[src/rtl/alu_arbiter.sv]
// alu_arbiter: round-robin sharing of one external combinational ALU between N_REQ requesters.
// Optional feature: define ALU_OP_CHECK_EN to answer opcodes 3'b101..3'b111 with rsp_err instead of executing them.
module alu_arbiter #(
    parameter int N_REQ = 4,
    parameter int WIDTH = 4,
    parameter int ID_W  = 2
) (
    input  logic                   clk,
    input  logic                   rst,
    input  logic [N_REQ-1:0]       req_valid,
    output logic [N_REQ-1:0]       req_ready,
    input  logic [N_REQ*WIDTH-1:0] req_a,
    input  logic [N_REQ*WIDTH-1:0] req_b,
    input  logic [N_REQ*3-1:0]     req_op,
    output logic [WIDTH-1:0]       alu_a,
    output logic [WIDTH-1:0]       alu_b,
    output logic [2:0]             alu_op,
    input  logic [WIDTH-1:0]       alu_result,
    input  logic                   alu_zero,
    output logic                   rsp_valid,
    input  logic                   rsp_ready,
    output logic [ID_W-1:0]        rsp_id,
    output logic [WIDTH-1:0]       rsp_result,
    output logic                   rsp_zero,
    output logic                   rsp_err,
    output logic                   busy
);

    typedef enum logic [1:0] {
        IDLE,
        EXEC,
        RESP
    } state_t;

    state_t            state;
    logic [ID_W-1:0]   last_grant;
    logic [ID_W-1:0]   winner;
    logic              found;
    logic [WIDTH-1:0]  sel_a;
    logic [WIDTH-1:0]  sel_b;
    logic [2:0]        sel_op;

    // Two passes: indices above last_grant first, then the wrapped-around ones.
    always_comb begin
        found  = 1'b0;
        winner = '0;
        for (int unsigned i = 0; i < N_REQ; i++) begin
            if (!found && req_valid[i] && (i > 32'(last_grant))) begin
                found  = 1'b1;
                winner = ID_W'(i);
            end
        end
        for (int unsigned i = 0; i < N_REQ; i++) begin
            if (!found && req_valid[i] && (i <= 32'(last_grant))) begin
                found  = 1'b1;
                winner = ID_W'(i);
            end
        end
    end

    always_comb begin
        sel_a  = req_a[32'(winner)*WIDTH +: WIDTH];
        sel_b  = req_b[32'(winner)*WIDTH +: WIDTH];
        sel_op = req_op[32'(winner)*3 +: 3];
    end

    always_comb begin
        req_ready = '0;
        if (state == IDLE && found) begin
            req_ready[winner] = 1'b1;
        end
    end

`ifdef ALU_OP_CHECK_EN
    logic illegal;
    assign illegal = (sel_op > 3'd4);
`else
    assign rsp_err = 1'b0;
`endif

    always_ff @(posedge clk) begin
        if (rst) begin
            state      <= IDLE;
            last_grant <= ID_W'(N_REQ - 1);
            alu_a      <= '0;
            alu_b      <= '0;
            alu_op     <= '0;
            rsp_valid  <= 1'b0;
            rsp_id     <= '0;
            rsp_result <= '0;
            rsp_zero   <= 1'b0;
            busy       <= 1'b0;
`ifdef ALU_OP_CHECK_EN
            rsp_err    <= 1'b0;
`endif
        end else begin
            case (state)
                IDLE: begin
                    if (found) begin
                        last_grant <= winner;
                        busy       <= 1'b1;
`ifdef ALU_OP_CHECK_EN
                        // Illegal ops bypass the ALU and leave alu_* untouched.
                        if (illegal) begin
                            rsp_valid  <= 1'b1;
                            rsp_id     <= winner;
                            rsp_result <= '0;
                            rsp_zero   <= 1'b0;
                            rsp_err    <= 1'b1;
                            state      <= RESP;
                        end else
`endif
                        begin
                            alu_a  <= sel_a;
                            alu_b  <= sel_b;
                            alu_op <= sel_op;
                            state  <= EXEC;
                        end
                    end
                end
                EXEC: begin
                    rsp_result <= alu_result;
                    rsp_zero   <= alu_zero;
                    rsp_id     <= last_grant;
                    rsp_valid  <= 1'b1;
`ifdef ALU_OP_CHECK_EN
                    rsp_err    <= 1'b0;
`endif
                    state      <= RESP;
                end
                RESP: begin
                    if (rsp_ready) begin
                        rsp_valid <= 1'b0;
                        busy      <= 1'b0;
                        state     <= IDLE;
                    end
                end
                default: begin
                    rsp_valid <= 1'b0;
                    busy      <= 1'b0;
                    state     <= IDLE;
                end
            endcase
        end
    end

endmodule
[config.mk]
export PLATFORM = asap7
export DESIGN_NAME = alu_arbiter
export DESIGN_NICKNAME = d
export VERILOG_FILES = /design/src/rtl/alu_arbiter.sv
export SDC_FILE = /design/constraint.sdc
export NUM_CORES = 1
export LEC_CHECK = 0
export ABC_AREA = 1
export BUFFER_PORTS_ARGS = -buffer_cell BUFx2_ASAP7_75t_R
export CELL_PAD_IN_SITES_DETAIL_PLACEMENT = 1
export CELL_PAD_IN_SITES_GLOBAL_PLACEMENT = 1
export CORE_MARGIN = 1
export CORE_UTILIZATION = 37
export CORNER = BC
export CTS_CLUSTER_SIZE = 20
export DETAILED_ROUTE_END_ITERATION = 10
export PLACE_DENSITY = 0.93
export SETUP_SLACK_MARGIN = 2.0
export SLEW_MARGIN = 20
export SYNTH_ARGS = -nofsm -noshare
export SYNTH_HDL_FRONTEND = slang
export SYNTH_SLANG_ARGS = --single-unit
[constraint.sdc]
# times in ps, capacitances in fF
create_clock -name clk -period 270 [get_ports clk]
set_clock_uncertainty 10 [all_clocks]
set_input_delay 27 -clock clk [delete_from_list [all_inputs] [get_ports clk]]
set_output_delay 27 -clock clk [all_outputs]
set_load 0.5 [all_outputs]
* Word level (Yosys, flattened, before mapping)
Cells that the tools add are included.
W data, S select, Z words.
** Word-level totals
- Output and inout port bits :: 25
- Input bits :: 56
- Logic and storage cells :: 77
- Flip-flop bits (word level) :: 24
** Cells by class
- Reduce and logical (&&, ||, !) cells :: 25
- Shift-type cells :: 3
- Multiply operators :: 1
- Eq/ne operators :: 4
- Order comparisons :: 8
- Bitwise operators :: 2
- Multiplexer cells :: 24
** Operator list (count)
- $shiftx A16 B5 Y4 :: 2
- $mux W2 :: 8
- $logic_and A1 B1 Y1 :: 14
- $shiftx A12 B5 Y3 :: 1
- $mux W1 :: 11
- $logic_not A1 Y1 :: 6
- $pmux W1 S3 :: 2
- $pmux W2 S3 :: 1
- $reduce_and A2 Y1 :: 3
- $gt A2 B2 Y1 const A :: 2
- $le A2 B2 Y1 const A :: 2
- $mul A2 B2 Y4 const B :: 1
- $mux W4 :: 1
- $ne A2 B2 Y1 const B :: 2
- $lt A2 B3 Y1 const B :: 1
- $reduce_and A3 Y1 :: 1
- $demux W1 S2 :: 1
- $eq A2 B1 Y1 const B :: 1
- $eq A2 B2 Y1 const B :: 1
- $ge A2 B1 Y1 const B :: 1
- $gt A1 B2 Y1 const A :: 1
- $le A1 B2 Y1 const A :: 1
- $logic_not A2 Y1 :: 1
- $not A1 Y1 :: 2

* Longest topological paths before layout
Gate-level depths: netlist of run 1.
- Depth after elaboration :: 31
- Mapped depth :: 12
- Mapped depth without buffers :: 10

* Worst setup path before layout of run 1
Ideal clock, no wire load.
- Path kind :: register to register
- Start point :: register last_grant[0]
- End point :: register alu_a[1]
- Arrival :: 189.5 ps
- Setup slack :: 56.6 ps
- Data required time :: 246.1 ps
- Clock period less this slack :: 213.4 ps
- Library setup time :: 13.9 ps
- Path buffers :: 1
- Stages on the path, launching flop included :: 11
- Cell sequence :: DFFHQNx1 BUFx6f OAI21x1 NAND2x1 NOR2x1 NAND2x2 OAI21x1 NAND2x2 INVx6 AOI21x1 OAI21x1
** Between the ends
- Word-level cells in the longest chain between the ends :: 27
- Elaborated cells on any way between the ends :: 40
- Those cells by class :: 6 x order compare; 1 x shift; 14 x mux; 19 x reduce/logical
** RTL lines
- from (decl) :: RTL line 36 : logic [ID_W-1:0] last_grant;
- from (signal assigned) :: RTL line 84 : last_grant <= ID_W'(N_REQ - 1);
- from (signal assigned) :: RTL line 100 : last_grant <= winner;
- $gt A1 B2 Y1 :: RTL line 48 : if (!found && req_valid[i] && (i > 32'(last_grant))) begin
- $logic_and A1 B1 Y1 :: RTL line 48
- $mux W1 :: RTL line 48
- $logic_not A1 Y1 :: RTL line 48
- $logic_and A1 B1 Y1 (2 in series) :: RTL line 48
- $mux W1 :: RTL line 48
- $logic_not A1 Y1 :: RTL line 48
- $logic_and A1 B1 Y1 (2 in series) :: RTL line 48
- [... 7 more ...]
- $mux W1 :: RTL line 54 : if (!found && req_valid[i] && (i <= 32'(last_grant))) begin
- $logic_not A1 Y1 :: RTL line 54
- $logic_and A1 B1 Y1 (2 in series) :: RTL line 54
- $mux W1 :: RTL line 54
- $logic_not A1 Y1 :: RTL line 54
- $logic_and A1 B1 Y1 (2 in series) :: RTL line 54
- $mux W2 / $mux W1 (equally long branches) :: RTL line 54
- $shiftx A16 B5 Y4 / $reduce_and A2 Y1 (equally long branches)
- to (signal assigned) :: RTL line 114 : alu_a <= sel_a;
- to (decl) :: RTL line 15 : output logic [WIDTH-1:0] alu_a,
Several ways; a longest one is shown, not always the timed one.
A chain may end at the register's enable or synchronous reset.

* Final worst setup path of run 1
- Start point :: register last_grant[0]
- End point :: output req_ready[2]
** Between the ends
- Word-level cells in the longest chain between the ends :: 31
- Elaborated cells on any way between the ends :: 45
- Those cells by class :: 8 x order compare; 17 x mux; 20 x reduce/logical
** RTL lines
- $gt A1 B2 Y1 :: RTL line 48
- $logic_and A1 B1 Y1 :: RTL line 48
- $mux W1 :: RTL line 48
- $logic_not A1 Y1 :: RTL line 48
- $logic_and A1 B1 Y1 (2 in series) :: RTL line 48
- $mux W1 :: RTL line 48
- $logic_not A1 Y1 :: RTL line 48
- $logic_and A1 B1 Y1 (2 in series) :: RTL line 48
- [... 12 more ...]
- $logic_not A1 Y1 :: RTL line 54
- $logic_and A1 B1 Y1 (2 in series) :: RTL line 54
- $mux W2 :: RTL line 54
- $lt A2 B3 Y1 (implied by the code) / $ge A2 B1 Y1 (equally long branches) :: RTL line 70 : req_ready[winner] = 1'b1;
- $logic_and A1 B1 Y1 (implied by the code) :: RTL line 70
- $mux W1 (implied by the code) :: RTL line 70
- $demux W1 S2 :: RTL line 70
- $mux W4 (*) :: RTL line 69 : if (state == IDLE && found) begin
- to (decl) :: RTL line 11 : output logic [N_REQ-1:0] req_ready,
Mark *: on every way between the ends. The rest lies on a longest branch, timed or not.

==> reports/qor.txt, run 1 <==
Skew-Pair Late Insertion Delay = 37 ps
IO Port Bufs = 79
Crit end category = primary output
Routed Wire Length = 683 um
Final Util = 49.8%
Final setup vio count = 0
Hold path endpoint = alu_a[1]$_SDFFE_PP0P_
Floorplan row count = 31
CP dominant cell by count = NAND3x1
Clock buffer depth = 2
Detailed Routing Iterations Pass 1 = 3
CP max stage cell = DFFHQNx2
Clk root buf = BUFx2
Arr. time, crit path = 224 ps
Fin crit period = 261 ps
Routed Antenna Nets = 0
Worst Hold Path Cells = 4
Unrepaired setup endpoints after global routing = true
Synth cell types = 21
Setup_tns = 0 ps
Final HPWL DP = 553 um
Vias in the first global route = 2405
Core box area = 71.0 um^2
DRC Markers = 0
I/O pin total = 81
Largest net degree at the start of global routing = 22
CP required = 233 ps
Crit Path Class = flop to primary output
DR vias = 2288
Vias per inst = 5.97
Leakage = 21.4 nW
Share of cells above drive strength 1 = 45.5%
Max Cap Viol = 0
Fillcell total = 543
M4 Usage GRT = 2.76%
First-pass GRT wire length = 1110 um
Final setup slack of the worst path = 8.83 ps
DR iter-0 viols = 29
Gr ovfl total = 0
Worst path cell trace = BUFx3, NAND3x1, NAND3x1, AOI21x1, NOR2x2, INVx4, NOR2x1, BUFx2
Gr busiest metal = M2
Gpl congestion = 0.588
Post-Syn Nets = 287
Family with the most delay on the worst path = simple AND/OR/NAND/NOR gates
Cells after DPL = 364
# diodes = 0
Die X = 10.5 um
Worst path max stage delay = 56 ps
Post-Syn Area = 26.9 um^2
R2r setup slk = 27 ps
Maximum vdd drop = 0.00358 V
Synth Area per Inst = 0.117 um^2
Die ar. = 111 um^2
H-tree levels = 1
M2 GRT Util = 16.6%
CTS Buf Count = 3
Final Cycle Share = 96.7%
M3 usage = 15.6%
Max_slew headroom = 73.4%
Final nets = 378
Pwr/cell area = 16700 nW/um^2
Max FO, Critical Path = 13
All-Layer GR Usage = 7.75%
Clock transition at the registers of the reported paths = 32 ps
Die height = 10.5 um
CP Buf/Inv Count = 3
FF-to-FF path depth = 10
Sinks on Clock Net = 24
Hold_sp = req_a[1]
Routed WL per cell = 1.78 um
Sequential-to-total area share from yosys stat = 26.0%
Worst-margin pin slew = 85.2 ps
Placement Cell Area = 33.8 um^2
R2r endpoint = alu_b[2]$_SDFFE_PP0P_
Area grow syn2layout = 31.3%
Final Hold Viols = 0
TritonCTS clock tree = built
Cells after synthesis = 231
Max Slew Vio Count = 0
Starting density of the core = 37.9%
Final Cell Area = 35.4 um^2
Worst flop-to-flop path startpoint = last_grant[1]$_SDFFE_PP1P_
Status = completed
Setup WS pre-CTS = 19.4 ps
Fmax = 3830 MHz
Flops & latches, synth = 24
Startpoint types = flop
Final Non-Filler Cells = 383
Worst Hold Class = input port to flop
Ys Warns = 1
-- power by group --
part,switching [mW],total [mW],internal (mW)
combinational,0.185,0.328,0.143
clock,0.0433,0.0675,0.0242
sequential,0.0168,0.194,0.178
-- registers in the layout, indices dropped and copies added (netlist names) --
register	flops
alu_a	4
alu_b	4
rsp_result	4
alu_op	3
last_grant	2
rsp_id	2
state	2
busy	1
rsp_valid	1
rsp_zero	1
-- metrics by stage --
stage | total power [mW] | hold WS, ps
after global routing | 0.612 | 2.53
after CTS | 0.584 | 2.98
after floorplan | 0.442 | 21.8
after detailed placement | 0.509 | 26.4
final | 0.590 | 3.05
after global placement | 0.504 | 26.1
-- routing by layer --
layer  vias to the layer above  wire (um)
M2                        1203        258
M3                         123        324
M5                           0         39
M6                           0          0
M7                           -          0
M4                          41         60
M1                         921          -
-- timing repair --
| action | 4_1_cts | 5_1_grt |
|---|---|---|
| gates cloned | 0 | 0 |
| endpoints found under the hold margin | 6 | 0 |
| pin swaps | 2 | 6 |
| hold buffers | 6 | 0 |
| setup endpoints to repair | 3 | 3 |
| setup buffers | 5 | 4 |
| gates resized for setup | 2 | 2 |
-- cell usage in the layout, fill, tap and decap left out --
master	count
BUFx2	88
OAI21x1	36
INVx1	32
DFFHQNx1	22
NOR2x1	19
AOI21x1	18
NAND2x1	15
AND2x2	15
OA21x2	14
BUFx3	14
NAND3x1	13
AND3x1	12
AO21x1	6
NAND2x2	4
NOR2x2	3
INVx2	2
DFFHQNx2	2
INVx4	1
INVx6	1
AOI211x1	1
TIELOx1	1
BUFx4f	1
BUFx6f	1
-- worst register-to-register path, delay by kind of cell (launching register included) --
| kind | cells | stage delay [ps] |
|---|---|---|
| compound gates | 4 | 55 |
| buf+inv | 2 | 44 |
| flops | 1 | 51 |
| simple gates | 4 | 73 |
-- final cells by class --
| class | count | area [um^2] | share of cell area (%) |
|---|---|---|---|
| Tie cell | 1 | 0.0437 | 0.124 |
| Timing Repair Buffer | 100 | 7.57 | 21.4 |
| Tap cell | 62 | 1.81 | 5.11 |
| Multi-Input combinational cell | 156 | 16.9 | 47.7 |
| Inverter | 36 | 1.72 | 4.86 |
| Clock buffer | 4 | 0.335 | 0.948 |
| Sequential cell | 24 | 7.03 | 19.9 |
-- synth_stat cells --
library cell	number	area, um^2
BUFx3	3	0.262
INVx6	1	0.117
BUFx2	7	0.510
NAND2x2	4	0.583
BUFx6f	3	0.437
NOR2x2	3	0.437
BUFx4f	1	0.117
OAI21x1	36	4.20
NAND3x1	13	2.08
AO21x1	6	0.525
INVx2	3	0.175
AND2x2	15	1.31
OA21x2	14	1.43
NOR2x1	19	1.66
AOI21x1	18	2.10
INVx1	32	1.40
AOI211x1	1	0.175
AND3x1	12	1.05
DFFHQNx1	24	7.00
TIELOx1	1	0.0437
NAND2x1	15	1.31
-- logic make-up after synthesis --
kind of cell	after synthesis	synth area share (%)
AO/OA/AOI/OAI	75	31.3
flip-flops	24	26.0
buffers and inverters	50	11.2
AND/OR/NAND/NOR	81	31.3
other	1	0.162
-- worst max-delay path by stage --
stage / start / endpoint / slack [ps] / cells after the start
finish: last_grant[0]$_SDFFE_PP1P_ / req_ready[2] / 9 / 8
global route: last_grant[0]$_SDFFE_PP1P_ / req_ready[2] / 0.6 / 8
CTS: last_grant[0]$_SDFFE_PP1P_ / req_ready[2] / 2 / 8
detailed placement: last_grant[0]$_SDFFE_PP1P_ / req_ready[2] / 19 / 8
global placement: last_grant[0]$_SDFFE_PP1P_ / req_ready[2] / 26 / 8
floorplan: last_grant[0]$_SDFFE_PP1P_ / alu_a[1]$_SDFFE_PP0P_ / 57 / 10
Power figures use the tool's default switching activity.
==> inputs of run 2 (changes only) <==
--- a/config.mk
+++ b/config.mk
@@ -14,6 +14,7 @@
 export CORNER = BC
 export CTS_CLUSTER_SIZE = 20
 export DETAILED_ROUTE_END_ITERATION = 10
+export HOLD_SLACK_MARGIN = 15.0
 export PLACE_DENSITY = 0.93
 export SETUP_SLACK_MARGIN = 2.0
 export SLEW_MARGIN = 20
==> reports/qor.txt, run 2 (same netlist as run 1, synthesis figures left out) <==
Arr. time, crit path = 283 ps
Leakage = 23.7 nW
Gr ovfl total = 0
CP required = 290 ps
H-tree levels = 1
CP dominant cell by count = OAI21x1
Sw frac = 40.9%
Final HPWL DP = 553 um
# diodes = 0
Startpoint types = flop
Fillcell total = 579
Final Cycle Share = 97.5%
Max Slew Vio Count = 0
Worst flop-to-flop path startpoint = last_grant[0]$_SDFFE_PP1P_
Worst Hold Class = input port to flop
Final setup slack of the worst path = 6.72 ps
Final Util = 54.1%
Share of cells above drive strength 1 = 51.7%
Hold_sp = alu_result[3]
Final Non-Filler Cells = 424
Clk root buf = BUFx2
Die height = 10.5 um
Status = completed
FF-to-FF path depth = 11
Vias in the first global route = 2602
Fin crit period = 263 ps
Max Cap Viol = 0
I/O pin total = 81
Pwr/cell area = 16200 nW/um^2
Final setup vio count = 0
Sequential power share = 31.3%
CP max stage cell = DFFHQNx2
Die X = 10.5 um
Unrepaired setup endpoints after global routing = true
Final Cell Area = 38.4 um^2
Area grow syn2layout = 42.4%
Maximum vdd drop = 0.00355 V
DR vias = 2475
Setup WS pre-CTS = 19.4 ps
Routed Wire Length = 752 um
Floorplan row count = 31
Vias per inst = 5.84
Fmax = 3800 MHz
Biggest regs = alu_a (4), alu_b (4), rsp_result (4)
Sinks on Clock Net = 24
Internal power = 0.368 mW
First-pass GRT wire length = 1210 um
Routed Antenna Nets = 0
CTS Buf Count = 3
All-Layer GR Usage = 8.53%
Largest net degree at the start of global routing = 22
Detailed Routing Iterations Pass 1 = 3
Core box area = 71.0 um^2
DRC Markers = 0
Gpl congestion = 0.588
Worst path cell trace = OAI21x1, NAND2x1, NOR2x1, BUFx3, AOI21x1, BUFx6f, AND3x1, OAI21x1, BUFx2, OAI21x1, BUFx2
Clock buffer depth = 2
Multi-input gate area = 16.9 um^2
Commonest non-fill, non-tap cells in the layout = BUFx2, OAI21x1, INVx1
Crit Path Class = flop to flop
Die ar. = 111 um^2
TritonCTS clock tree = built
Worst-margin pin slew = 86.0 ps
Starting density of the core = 37.9%
Power share of the combinational group = 57.9%
Commonest non-fill, non-tap cell in the layout = BUFx2
Routed WL per cell = 1.77 um
IO Port Bufs = 79
Final nets = 419
Skew-Pair Late Insertion Delay = 37 ps
Max FO, Critical Path = 21
Worst path max stage delay = 54 ps
Setup_tns = 0 ps
Final Hold Viols = 0
Clk pwr share = 10.8%
Crit end category = flop
Clock transition at the registers of the reported paths = 32 ps
Cells after DPL = 364
DR iter-0 viols = 8
Psw = 0.254 mW
Worst setup startpoint = last_grant[0]$_SDFFE_PP1P_
Placement Cell Area = 33.8 um^2
Seq. cell area = 7.03 um^2
Max_slew headroom = 73.1%
Worst Hold Path Cells = 4
run 2: changes by cell type in the layout (fill, tap and decap cells not counted):
cell / delta
BUFx2: +41
run 2: area by class of cell:
class	count	area share [%]
Timing Repair Buffer	141	27.5
Clock buffer	4	0.874
Tie cell	1	0.114
Sequential cell	24	18.3
Inverter	36	4.48
Tap cell	62	4.71
Multi-Input combinational cell	156	44.0
run 2: repair_timing:
item | 4_1_cts | 5_1_grt
endpoints found under the hold margin | 17 | 1
resized for setup | 2 | 2
pin swaps | 2 | 6
hold buffers | 46 | 1
setup endpoints to repair | 3 | 9
setup buffers | 5 | 4
run 2: per-layer routing:
metal | vias to the layer above | track usage (%) | part of all wire, % | wire length [um]
M1 | 1003 | - | - | -
M6 | 0 | 0 | 0 | 0
M2 | 1292 | 17.1 | 36 | 274
M5 | 0 | 2.56 | 4.7 | 35
M3 | 137 | 18.5 | 51 | 380
M4 | 43 | 2.98 | 8.1 | 61
M7 | - | 0 | 0 | 0
run 2: power by group through the flow:
stage	clock, mW	sequential (mW)	combinational, mW
2_1_floorplan	0	0.195	0.247
3_3_place_gp	0	0.202	0.302
3_5_place_dp	0	0.203	0.306
4_1_cts	0.0677	0.195	0.351
5_1_grt	0.0707	0.197	0.376
6_report	0.0669	0.195	0.360
run 2: worst max-delay path, delay by kind of cell (launching register included):
family | cells | cell delay, ps
AO/OA/AOI/OAI | 4 | 40
buffers and inverters | 4 | 69
flip-flops | 1 | 54
AND/OR/NAND/NOR | 3 | 66
run 2: metrics by stage:
step | hold WS (ps) | total power, mW
finish | 16.4 | 0.622
global route | 15.4 | 0.644
CTS | 15.2 | 0.613
detailed placement | 26.4 | 0.509
global placement | 26.1 | 0.504
floorplan | 21.8 | 0.442
run 2: path summary, 6_finish.rpt:
check	to	slack [ps]
max	alu_a[3]$_SDFFE_PP0P_	7
min	rsp_result[3]$_SDFFE_PP0P_	16
max reg2reg	alu_a[3]$_SDFFE_PP0P_	7
min reg2reg	rsp_id[0]$_SDFFE_PP0P_	28
==> inputs of run 3 (changes only) <==
--- a/config.mk
+++ b/config.mk
@@ -5,12 +5,11 @@
 export SDC_FILE = /design/constraint.sdc
 export NUM_CORES = 1
 export LEC_CHECK = 0
-export ABC_AREA = 1
-export BUFFER_PORTS_ARGS = -buffer_cell BUFx2_ASAP7_75t_R
+export BUFFER_PORTS_ARGS = -buffer_cell BUFx4_ASAP7_75t_R
 export CELL_PAD_IN_SITES_DETAIL_PLACEMENT = 1
 export CELL_PAD_IN_SITES_GLOBAL_PLACEMENT = 1
 export CORE_MARGIN = 1
-export CORE_UTILIZATION = 37
+export CORE_UTILIZATION = 35
 export CORNER = BC
 export CTS_CLUSTER_SIZE = 20
 export DETAILED_ROUTE_END_ITERATION = 10
==> constraint.sdc (replaced) <==
# times in ps, capacitances in fF
create_clock -name clk -period 280 [get_ports clk]
set_clock_uncertainty 10 [all_clocks]
set_input_delay 28 -clock clk [delete_from_list [all_inputs] [get_ports clk]]
set_output_delay 28 -clock clk [all_outputs]
set_load 0.5 [all_outputs]
==> reports/qor.txt, run 3 <==
Largest family of logic cells by synthesized area = compound AO/OA/AOI/OAI gates
First-pass GRT wire length = 1040 um
Worst path max stage delay = 51 ps
Top cells by count, synth = INVx1, DFFHQNx1, AO21x1, AND2x2
# diodes = 0
DR iter-0 viols = 50
Commonest non-fill, non-tap cell in the layout = BUFx4
Post-Syn Area = 21.7 um^2
M3 usage = 16.4%
Sequential-to-total area share from yosys stat = 32.3%
Vias in the first global route = 2186
Flops & latches, synth = 24
I/O pin total = 81
Internal power = 0.308 mW
Gr busiest metal = M2
Arr. time, crit path = 229 ps
Post-synthesis adder-cell area fraction = 0%
Worst-margin pin slew = 91.7 ps
Max Cap Viol = 0
Starting density of the core = 36.6%
Wire length on M4 = 70 um
Status = completed
Routed WL per cell = 1.97 um
Floorplan row count = 28
Cells after synthesis = 181
Worst path cell trace = INVx2, AND3x1, OA211x2, AND3x1, BUFx4
Die height = 9.87 um
Pwr/cell area = 13500 nW/um^2
Post-synth ARST share = 0%
Power share of the combinational group = 48.0%
Biggest regs = alu_a (4), alu_b (4), rsp_result (4)
Detailed Routing Iterations Pass 1 = 5
Leakage = 20.2 nW
Fin crit period = 267 ps
Most used standard cell by instance count after synthesis = INVx1
All-Layer GR Usage = 8.23%
Maximum vdd drop = 0.00262 V
Final Hold Viols = 0
Die ar. = 97.3 um^2
Max Slew Vio Count = 0
M4 Usage GRT = 3.31%
CTS Buf Count = 3
M3 WL post-DR = 328 um
Family with the most delay on the worst path = simple AND/OR/NAND/NOR gates
Largest net degree at the start of global routing = 22
Ys flop type = DFFHQNx1
TritonCTS clock tree = built
Gpl congestion = 0.517
Gr ovfl total = 0
DRT M2 WL = 232 um
CP dominant cell by count = AND3x1
Clk root buf = BUFx2
Compound-Gate Fraction of Synth Area = 32.5%
Max_slew headroom = 71.3%
Share of cells above drive strength 1 = 54.5%
CP required = 242 ps
CP Buf/Inv Count = 2
Final Non-Filler Cells = 342
H-tree levels = 1
Xor and xnor area share after synthesis = 0%
Sw frac = 30.7%
Ys Warns = 1
Final nets = 343
Clock buffer depth = 2
Final setup vio count = 0
Vias per inst = 6.47
DRC Markers = 0
Final HPWL DP = 483 um
Routed Wire Length = 673 um
Area share of the largest cell type after synthesis = 32.3%
Psw = 0.137 mW
Crit end category = primary output
Worst Hold Class = input port to flop
Post-Syn Nets = 237
Final Cycle Share = 95.5%
Synth area leader = DFFHQNx1
Synth cell types = 27
Skew-Pair Late Insertion Delay = 37 ps
Die X = 9.87 um
Cells after DPL = 305
Synth Area per Inst = 0.120 um^2
Setup_tns = 0 ps
Startpoint types = flop
Largest cells by area after synthesis = DFFHQNx1, AO21x1, AO221x1, AND2x2, INVx1
Simple-gate share of the synthesized area = 21.3%
Clock transition at the registers of the reported paths = 32 ps
Sequential power share = 37.5%
Max FO, Critical Path = 16
Crit Path Class = flop to primary output
CP max stage cell = DFFHQNx1
Sinks on Clock Net = 24
Unrepaired setup endpoints after global routing = false
Commonest non-fill, non-tap cells in the layout = BUFx4, BUFx2, INVx1
IO Port Bufs = 79
Fmax = 3740 MHz
Routed Antenna Nets = 0
Area grow syn2layout = 52.1%
Core box area = 59.2 um^2
Clk pwr share = 14.5%
M2 GRT Util = 17.3%
DR vias = 2212
run 3: cell types whose count changed after synthesis, moves of 10 or more:
cell | before | now
NAND2x1 | 15 | 3
NAND3x1 | 13 | 1
NOR2x1 | 19 | 1
AO221x1 | 0 | 10
OA21x2 | 14 | 3
OAI21x1 | 36 | 1
AO21x1 | 6 | 23
AOI21x1 | 18 | 1
run 3: cells by family after synthesis:
logic type | Yosys count
AOI/OAI and AO/OA | 62
other | 1
and+or+nand+nor | 49
buffers and inverters | 45
DFF | 24
run 3: path summary, 6_finish.rpt:
| check | start | endpoint | slack, ps | cells past startpoint |
|---|---|---|---|---|
| worst max-delay path | last_grant[1]$_SDFFE_PP1P_ | req_ready[2] | 13 | 5 |
| worst min-delay path | req_b[6] | alu_b[2]$_SDFFE_PP0P_ | 17 | 3 |
| worst max register to register | last_grant[1]$_SDFFE_PP1P_ | alu_a[2]$_SDFFE_PP0P_ | 38 | 7 |
| worst min register to register | rsp_valid$_SDFFE_PP0P_ | rsp_valid$_SDFFE_PP0P_ | 43 | 2 |
run 3: area by class of cell:
type | instances | area, um^2
repair buffers | 118 | 11.0
tie cells | 1 | 0.0437
inverters | 28 | 1.27
flip-flops and latches | 24 | 7.00
multi-input cells | 111 | 11.6
fillers | 455 | 26.3
clock buffers | 4 | 0.335
well taps | 56 | 1.63
run 3: layer usage:
layer	vias to the layer above	part of all wire, %
M1	863	-
M2	1126	34
M3	169	49
M4	54	10
M5	0	6.1
M6	0	0
M7	-	0
run 3: tightest hold or removal path: stages:
cell    delay, ps
BUFx4          15
AO21x1         15
AO32x1         18
run 3: per-stage QoR:
stage          cell area (um^2)  setup WS, ps  power (mW)  hold WS, ps  util [%]
2_1_floorplan              21.7          57.5       0.306         12.7         -
3_3_place_gp               30.1          37.1       0.367         33.0      50.9
5_1_grt                    32.9          4.17       0.459         15.7      55.6
3_5_place_dp               30.1          32.8       0.369         33.0      50.9
4_1_cts                    32.2          6.14       0.441         15.0      54.5
6_report                   32.9          12.6       0.444         17.3      55.6
run 3: power groups by stage:
stage | clock (mW) | sequential, mW | combinational (mW)
detailed placement | 0 | 0.171 | 0.198
global placement | 0 | 0.171 | 0.195
CTS | 0.0652 | 0.166 | 0.209
floorplan | 0 | 0.171 | 0.135
global route | 0.0689 | 0.168 | 0.222
finish | 0.0644 | 0.167 | 0.213
run 3: repair_timing:
action	CTS	global route
cloned	0	0
setup buffers	0	0
hold endpoints to repair	19	9
hold buffers	24	9
resized for setup	2	2
endpoints found under the setup margin	2	3
pin swaps	0	0
